**src/rtl/mux_pkg.sv**
```systemverilog
// Shared constants, types and helpers for the arbitrated data mux.
package mux_pkg;

  localparam int unsigned MODE_FIXED = 0;
  localparam int unsigned MODE_RR    = 1;

  typedef enum logic {StIdle, StHold} lock_st_e;

  // Index width for n channels, never narrower than one bit.
  function automatic int unsigned clog2_min1(input int unsigned n);
    int unsigned w;
    w = 1;
    for (int unsigned k = 0; k < 32; k++) begin
      if ((64'd1 << w) < 64'(n)) w = w + 1;
    end
    return w;
  endfunction

endpackage

```
**src/rtl/rr_arb_pick.sv**
```systemverilog
// Combinational arbiter: rotate requests by the pointer, pick the lowest set bit, rotate back.
module rr_arb_pick import mux_pkg::*; #(
  parameter int unsigned GN   = 4,
  parameter int unsigned MODE = MODE_RR,
  localparam int unsigned CW  = clog2_min1(GN)
) (
  input  logic [GN-1:0] Req,
  input  logic [CW-1:0] Ptr,
  output logic [GN-1:0] Gnt,
  output logic [CW-1:0] Idx
);

  localparam logic [CW:0] GnW = (CW+1)'(GN);

  logic [CW-1:0]   p;
  logic [CW-1:0]   pos;
  logic            found;
  logic [2*GN-1:0] dbl;
  logic [2*GN-1:0] back;
  logic [GN-1:0]   rot;
  logic [GN-1:0]   pick;
  logic [CW:0]     sum;
  logic [CW:0]     wrapped;

  always_comb begin
    p     = (MODE == MODE_RR) ? Ptr : '0;
    dbl   = {Req, Req} >> p;
    rot   = dbl[GN-1:0];
    pick  = '0;
    pos   = '0;
    found = 1'b0;
    for (int i = 0; i < GN; i++) begin
      if (rot[i] && !found) begin
        pick[i] = 1'b1;
        pos     = CW'(i);
        found   = 1'b1;
      end
    end
    back    = {pick, pick} << p;
    Gnt     = back[2*GN-1:GN];
    sum     = {1'b0, pos} + {1'b0, p};
    wrapped = (sum >= GnW) ? (sum - GnW) : sum;
    Idx     = wrapped[CW-1:0];
  end

endmodule

```
**src/rtl/rr_arb_mux.sv**
```systemverilog
// N-channel arbitrated one-hot data mux with valid/ready handshake, registered output stage
// and optional packet lock that holds the grant until the last beat is accepted.
module rr_arb_mux import mux_pkg::*; #(
  parameter int unsigned GN   = 4,
  parameter int unsigned GW   = 8,
  parameter int unsigned MODE = MODE_RR,
  parameter int unsigned LOCK = 0,
  localparam int unsigned CW  = clog2_min1(GN)
) (
  input  logic            Clk,
  input  logic            Rst,
  input  logic [GN*GW-1:0] Da_In,
  input  logic [GN-1:0]   Da_Vld,
  input  logic [GN-1:0]   Da_Lst,
  output logic [GN-1:0]   Da_Rdy,
  output logic [GW-1:0]   Da_Ou,
  output logic            Ou_Vld,
  output logic            Ou_Lst,
  output logic [GN-1:0]   Ou_Gnt,
  output logic [CW-1:0]   Ou_Idx,
  input  logic            Ou_Rdy
);

  localparam logic [CW-1:0] LastIdx = CW'(GN - 1);

  logic [GN-1:0] arb_gnt;
  logic [CW-1:0] arb_idx;
  logic [GN-1:0] gnt;
  logic [CW-1:0] idx;
  logic [GW-1:0] sel_data;
  logic          sel_lst;
  logic          ld;
  logic          xfer;
  logic          hold;

  logic [CW-1:0] ptr_q, ptr_d;
  logic [CW-1:0] lock_idx_q;
  lock_st_e      st_q, st_d;

  logic [GW-1:0] data_q;
  logic          vld_q;
  logic          lst_q;
  logic [GN-1:0] gnt_q;
  logic [CW-1:0] idx_q;

  rr_arb_pick #(
    .GN   (GN),
    .MODE (MODE)
  ) u_pick (
    .Req (Da_Vld),
    .Ptr (ptr_q),
    .Gnt (arb_gnt),
    .Idx (arb_idx)
  );

  assign ld     = ~vld_q | Ou_Rdy;
  assign Da_Rdy = Rst ? '0 : (gnt & {GN{ld}});
  assign xfer   = |(Da_Vld & Da_Rdy);

  // A held grant points at the latched channel even when it has nothing to send.
  always_comb begin
    gnt = arb_gnt;
    idx = arb_idx;
    if (hold) begin
      gnt             = '0;
      gnt[lock_idx_q] = 1'b1;
      idx             = lock_idx_q;
    end
  end

  always_comb begin
    sel_data = '0;
    for (int i = 0; i < GN; i++) begin
      sel_data = sel_data | (Da_In[GW*i +: GW] & {GW{gnt[i]}});
    end
    sel_lst = |(Da_Lst & gnt);
  end

  // Lock FSM: state register, next state, output decode.
  always_ff @(posedge Clk) begin
    if (Rst) st_q <= StIdle;
    else     st_q <= st_d;
  end

  always_comb begin
    st_d = st_q;
    if (LOCK != 0 && xfer) begin
      case (st_q)
        StIdle:  if (!sel_lst) st_d = StHold;
        StHold:  if (sel_lst)  st_d = StIdle;
        default: st_d = StIdle;
      endcase
    end
  end

  always_comb begin
    hold = (LOCK != 0) && (st_q == StHold);
  end

  // The pointer only moves once a packet (or a lone beat without lock) has fully gone.
  always_comb begin
    ptr_d = ptr_q;
    if (xfer && (LOCK == 0 || sel_lst)) begin
      ptr_d = (idx == LastIdx) ? '0 : idx + 1'b1;
    end
  end

  always_ff @(posedge Clk) begin
    if (Rst) begin
      ptr_q      <= '0;
      lock_idx_q <= '0;
    end else begin
      ptr_q <= ptr_d;
      if (xfer && st_q == StIdle) lock_idx_q <= idx;
    end
  end

  always_ff @(posedge Clk) begin
    if (Rst) begin
      data_q <= '0;
      vld_q  <= 1'b0;
      lst_q  <= 1'b0;
      gnt_q  <= '0;
      idx_q  <= '0;
    end else if (ld) begin
      vld_q <= xfer;
      if (xfer) begin
        data_q <= sel_data;
        lst_q  <= sel_lst;
        gnt_q  <= gnt;
        idx_q  <= idx;
      end
    end
  end

  assign Da_Ou  = data_q;
  assign Ou_Vld = vld_q;
  assign Ou_Lst = lst_q;
  assign Ou_Gnt = gnt_q;
  assign Ou_Idx = idx_q;

endmodule

```
**config.mk**
```make
export PLATFORM = ihp-sg13g2
export DESIGN_NAME = rr_arb_mux
export DESIGN_NICKNAME = d
export VERILOG_FILES = /design/src/rtl/mux_pkg.sv /design/src/rtl/rr_arb_pick.sv /design/src/rtl/rr_arb_mux.sv
export SDC_FILE = /design/constraint.sdc
export NUM_CORES = 1
export LEC_CHECK = 0
export ABC_AREA = 1
export BUFFER_PORTS_ARGS = -buffer_cell sg13g2_buf_2
export CORE_MARGIN = 18
export CORE_UTILIZATION = 45
export CTS_CLUSTER_DIAMETER = 30
export DETAILED_ROUTE_END_ITERATION = 7
export GPL_TIMING_DRIVEN = 0
export PLACE_DENSITY = 0.72
export RECOVER_POWER = 100
export SYNTH_ARGS = -nofsm -noshare
export SYNTH_HDL_FRONTEND = slang
export SYNTH_HIERARCHICAL = 1
export SYNTH_SLANG_ARGS = --single-unit
```
**constraint.sdc**
```tcl
create_clock -name Clk -period 2.1 [get_ports Clk]
set_input_delay 0.105 -clock Clk [delete_from_list [all_inputs] [get_ports Clk]]
set_output_delay 0.105 -clock Clk [all_outputs]
set_load 0.01 [all_outputs]
```
* Word-level counts from Yosys, hierarchy flattened
Index checks and enable logic that the tools add are counted.
** Storage, ports and cells
- Memories :: 0
- Bits in read-only memories :: 0
- Output and inout bits :: 20
- Bits in writable memories :: 0
- Logic and storage cells :: 46
- Bits in latches :: 0
- Input port bits :: 43
- Bits in registers :: 18
** Cells by class
- Multiply operators :: 0
- Reduce and logical (&&, ||, !) cells :: 9
- Add/sub/neg operators :: 3
- Bitwise logic cells :: 12
- Mux-type cells :: 12
- Div/mod/pow operators :: 0
- Magnitude comparators :: 1
- Eq/ne operators :: 1
- Shift-type cells :: 2
** Operator list (count)
- 8-bit AND :: 4
- 8-bit OR :: 3
- 4-bit AND :: 3
- 2-bit 2-to-1 mux :: 4
- 4-bit OR reduction :: 2
- 8-bit by 2-bit left shift with 8-bit output :: 1
- 8-bit by 2-bit right shift with 4-bit output :: 1
- 1-bit 2-to-1 mux :: 7
- 4-bit 2-to-1 mux :: 1
- 2-bit by 2-bit adder with 3-bit output :: 1
- 3-bit >= comparator (second input constant) :: 1
- 1-bit logical AND :: 3
- 1-bit zero test :: 3
- 2-bit by 1-bit adder with 2-bit output (second input constant) :: 1
- 2-bit equality test (second input constant) :: 1
- 2-bit AND reduction :: 1
- 2-bit by 1-bit subtractor with 2-bit output (second input constant) :: 1
- 1-bit NOT :: 1
- 1-bit OR :: 1

* Longest topological paths before layout
- Depth after elaboration :: 17
- Mapped depth :: 21
- Depth with buffers taken out :: 20

* Modules after synthesis
Netlist, hierarchy kept.
** Modules (own cells, without submodules)
- rr_arb_mux :: instances 1, cells each 160, seq. area each 881.8 um^2, area each 2257.1 um^2
- rr_arb_pick :: instances 1, cells each 72, seq. area each 0.0 um^2, area each 642.3 um^2

* Worst setup path before layout
Ideal clock, no wire load.
- Kind :: register -> register
- Start point :: register ptr_q[0]
- End point :: register lst_q, in the netlist Ou_Lst
- Setup slack :: 0.520 ns
- Path buffers :: 1
- Setup time :: 0.118 ns
- Clock period less this slack :: 1.580 ns
- Required time :: 1.982 ns
- Arrival :: 1.462 ns
- Cell stages (with the launch flop) :: 20
- Cells stage by stage :: dfrbpq_1 inv_2 nand2_1 nand2_1 nand2_1 nand2_1 nor2_2 nand2_2 nand2_1 o21ai_1 a21oi_1 inv_1 nor2_1 nand2_2 nor2b_2 nor2_2 nand2_2 buf_8 nand2_2 nor2b_2
** On the way
- Longest elaborated chain between the ends :: 17
- Elaborated cells between the ends (all ways) :: 21
- Classes of those cells :: 2 x shift; 7 x mux; 3 x bitwise; 9 x reduce/logical
** RTL lines
- start, declared :: line rr_arb_mux.sv:36 : logic [CW-1:0] ptr_q, ptr_d;
- start signal, assigned :: line rr_arb_mux.sv:113 : ptr_q <= ptr_d;
- 8-bit by 2-bit right shift with 4-bit output :: line rr_arb_pick.sv:27 : dbl = {Req, Req} >> p;
- 1-bit 2-to-1 mux :: line rr_arb_pick.sv:33 : if (rot[i] && !found) begin
- 1-bit zero test :: line rr_arb_pick.sv:33
- 1-bit logical AND :: line rr_arb_pick.sv:33
- 1-bit 2-to-1 mux :: line rr_arb_pick.sv:33
- 1-bit zero test :: line rr_arb_pick.sv:33
- 1-bit logical AND :: line rr_arb_pick.sv:33
- 1-bit 2-to-1 mux :: line rr_arb_pick.sv:33
- [2 not listed]
- 1-bit 2-to-1 mux :: line rr_arb_pick.sv:33
- 8-bit by 2-bit left shift with 8-bit output (*) :: line rr_arb_pick.sv:39 : back = {pick, pick} << p;
- via arb_gnt[3] :: line rr_arb_mux.sv:26 : logic [GN-1:0] arb_gnt;
- 4-bit AND :: line rr_arb_mux.sv:57 : assign Da_Rdy = Rst ? '0 : (gnt & {GN{ld}});
- 4-bit 2-to-1 mux :: line rr_arb_mux.sv:57
- 4-bit AND :: line rr_arb_mux.sv:58 : assign xfer = |(Da_Vld & Da_Rdy);
- 4-bit OR reduction :: line rr_arb_mux.sv:58
- 2-bit AND reduction (no source line)
- end signal, assigned :: line rr_arb_mux.sv:129 : lst_q <= sel_lst;
- end, declared :: line rr_arb_mux.sv:42 : logic lst_q;
The timed path passes the listed nets; every way through them passes the cells marked *.
A chain may end at the register's enable or synchronous reset.

* Final worst setup path
- Start point :: register ptr_q[0]
- End point :: register gnt_q[1], in the netlist Ou_Gnt[1]
** On the way
- Longest elaborated chain between the ends :: 17
- Elaborated cells between the ends (all ways) :: 19
- Classes of those cells :: 2 x shift; 7 x mux; 2 x bitwise; 8 x reduce/logical
** RTL lines
- 8-bit by 2-bit right shift with 4-bit output :: line rr_arb_pick.sv:27
- 1-bit 2-to-1 mux :: line rr_arb_pick.sv:33
- 1-bit zero test :: line rr_arb_pick.sv:33
- 1-bit logical AND :: line rr_arb_pick.sv:33
- 1-bit 2-to-1 mux :: line rr_arb_pick.sv:33
- 1-bit zero test :: line rr_arb_pick.sv:33
- 1-bit logical AND :: line rr_arb_pick.sv:33
- 1-bit 2-to-1 mux :: line rr_arb_pick.sv:33
- [2 not listed]
- 1-bit 2-to-1 mux :: line rr_arb_pick.sv:33
- 8-bit by 2-bit left shift with 8-bit output (*) :: line rr_arb_pick.sv:39
- via arb_gnt[3] :: line rr_arb_mux.sv:26
- 4-bit AND (*) :: line rr_arb_mux.sv:57
- 4-bit 2-to-1 mux (*) :: line rr_arb_mux.sv:57
- 4-bit AND (*) :: line rr_arb_mux.sv:58
- 4-bit OR reduction (*) :: line rr_arb_mux.sv:58
- 2-bit AND reduction (no source line) (*)
- end signal, assigned :: line rr_arb_mux.sv:130 : gnt_q <= gnt;
- end, declared :: line rr_arb_mux.sv:43 : logic [GN-1:0] gnt_q;
Marks and branches as above.

==> impl_metrics.ini <==
[floorplan]
die_w_um = 116
die_height_um = 116
tapCellCount = 0
io_pins = 63
initial_utilization = 0.481
core_area_sq_mm = 0.00602
die_area_sq_mm = 0.0135
std_cell_rows = 20

[synth]
ys_seq_elements = 18
yosys-top-cells-area = dfrbpq_1 (30%), nand2_1 (21%), nand2_2 (9.0%)
yosys.cell_count.top_type = nand2_1
synth_common_cells = nand2_1 (85), nand2_2 (24), nor2_1 (24)
synth_area_sq_mm = 0.00290
synth_cells = 232
synth_ff_type = dfrbpq_1
syn_avg_cell_area_sq_um = 12.5
seq_area_frac_synth = 0.304
synth.top_cell.area_share = 0.304
yosysWarningCount = 4
ys_types = 21
yosysTopAreaCell = dfrbpq_1

[routing]
drt_iter0_drc = 83
via_per_inst = 5.03
drc_errors = 0
vias = 1679
dr.pass1.iters = 4
drtAntennaViolNets = 0
wl_um = 6740
routedWlPerCell_um = 20.2

[setup_path]
critPathRequiredTime_ns = 2.15
crit_fanout = 8
crit_buf_inv = 5
max_stage_delay_ns = 0.21
startpoint_type = flip-flop
crit_chain = buf_8, buf_2, nand2_2, nand2_2, nand2_1, nand2_1, nor2_2, nand2_2, nand2_1, o21ai_1, a21oi_2, inv_1, nor2_1, nand2_2, nor2b_2, nor2_2, nand2_2, buf_8, buf_4, nand2_2, a21oi_1
path_class = flip-flop to flip-flop
timing.critical_path.mode_cell = nand2_2
crit_family = simple AND/OR/NAND/NOR gates
cp_slowest_cell = dfrbpq_2
cp_data_arrival_time_ns = 1.98
worstSetupEndpointType = flip-flop

[clock_network]
cts-buffers-inserted = 5
cts-root-buf = buf_4
path_clk_slew_ns = 0.04
htreeDepth = 2
cts.path.max_buffers = 2
clk_latency_ns = 0.19
cts.hold.buffers_added = 0
cts_tree = built
clock-sinks = 18

[finish]
n_antenna_cell = 0
layout-drive-gt1-share = 0.341
post-route-util = 0.631
fin_area_sq_mm = 0.00380
nFillCells = 365
nNetsFinal = 377
area_growth_pct = 31.0

[timing]
setup_viol = 0
hold_viol = 0
period_share = 0.915
hold_ws_ns = 0.183
fin_crit_ns = 1.92
finalSetupTns_ns = 0
drv_fanout = 0
fmax_mhz = 520
final-max-slew-violation-count = 0
relSlewSlack = 0.881
worst_slew_pin_slew_ns = 0.299
rsz0062_at_grt = no
fin_skew_ns = 0.00533

[global_route]
grt_pass1_vias = 1705
overflow = 0
grt_pass1_wl_um = 10300
grt_use_total = 0.0679
grt_max_degree = 9
antenna_found_initial = 0

[place]
place_hpwl_um = 5660
place_congestion = 0.529
dpl-instance-area_sq_mm = 0.00367
port_buffers = 62

[pwr]
p_per_area_mw_per_mm2 = 597
worst_ir_drop_vdd_v = 0.0190
p_leak_uw = 0.158

[worst_hold_path]
hp-class = input port to flip-flop

[outcome]
outcome = finished, final reports clean

[flow_run]
max-cap-violations = 0
[routing by layer]
metal / wire, um / up-vias / track usage / share of wire
Metal5: 0 / - / 0 / 0
Metal3: 3120 / 14 / 0.117 / 0.46
Metal2: 3510 / 733 / 0.159 / 0.52
Metal1: - / 932 / - / -
Metal4: 114 / 0 / 0 / 0.017
[cell type report]
class                      instances  area [sq um]  share of cell area
sequential                        18           884               0.233
timing repair buffer              78           677               0.178
inverter                          14          96.2              0.0253
clock inverter                     2          10.9             0.00287
buffer                            11           263              0.0692
tie                               18           131              0.0344
clock buffer                       5          72.6              0.0191
multi-input combinational        188          1670               0.438
[kinds of logic after synthesis]
family / count (synthesis) / share of synthesized area
buf+inv: 25 / 0.124
xor+xnor: 3 / 0.0150
compound gates: 26 / 0.100
flops: 18 / 0.304
other cells: 1 / 0.00250
simple gates: 159 / 0.454
[power by group]
group	switching, uW	internal, uW
clock network	81.9	90.3
logic	804	634
registers	39.0	618
total	925	1340
[repair_timing]
| item | 4_1_cts | 5_1_grt |
|---|---|---|
| pin swaps | 0 | 6 |
| setup buffers | 0 | 5 |
| gates resized for setup | 4 | 11 |
| endpoints found under the setup margin | 12 | 16 |
[tightest hold or removal path, delay by kind of cell]
family	cells	cell delay, ns
simple gates	2	0.07
buf+inv	2	0.17
[sequential cells by signal (all words and copies together) (netlist names)]
register	flops
Da_Ou	8
Ou_Gnt	4
Ou_Idx	2
ptr_q	2
Ou_Lst	1
Ou_Vld	1
[cells in the final DEF, fill, tap and decap left out, types with 3 or more instances in the layout]
master / instances
buf_1: 26
buf_8: 8
nor2_1: 25
a21oi_2: 3
a221oi_1: 9
nor2_2: 9
nand2_2: 24
buf_4: 10
inv_2: 4
nand3_1: 11
dfrbpq_1: 17
nand2_1: 85
o21ai_1: 6
a21oi_1: 8
buf_2: 49
xnor2_1: 3
nor2b_2: 3
tiehi: 18
inv_1: 11
[worst paths after layout]
path | slack (ns) | end | cells past startpoint | startpoint
min reg2reg | 0.31 | Ou_Idx[1] | 2 | Ou_Idx[1]
min | 0.18 | ptr_q[1] | 4 | Rst
max reg2reg | 0.18 | Ou_Gnt[1] | 21 | ptr_q[0]
max | 0.18 | Ou_Gnt[1] | 21 | ptr_q[0]
[per-stage QoR]
stage | std cells | worst slack [ns] | power (uW)
finish | 334 | 0.178 | 2270
global route | 334 | 0.00964 | 2460
CTS | 329 | 0.00341 | 2250
detailed placement | 322 | -0.0998 | 2050
global placement | 311 | 0.277 | 1990
floorplan | 249 | 0.520 | 1670
Note: power is estimated with default switching activity, not from simulation.
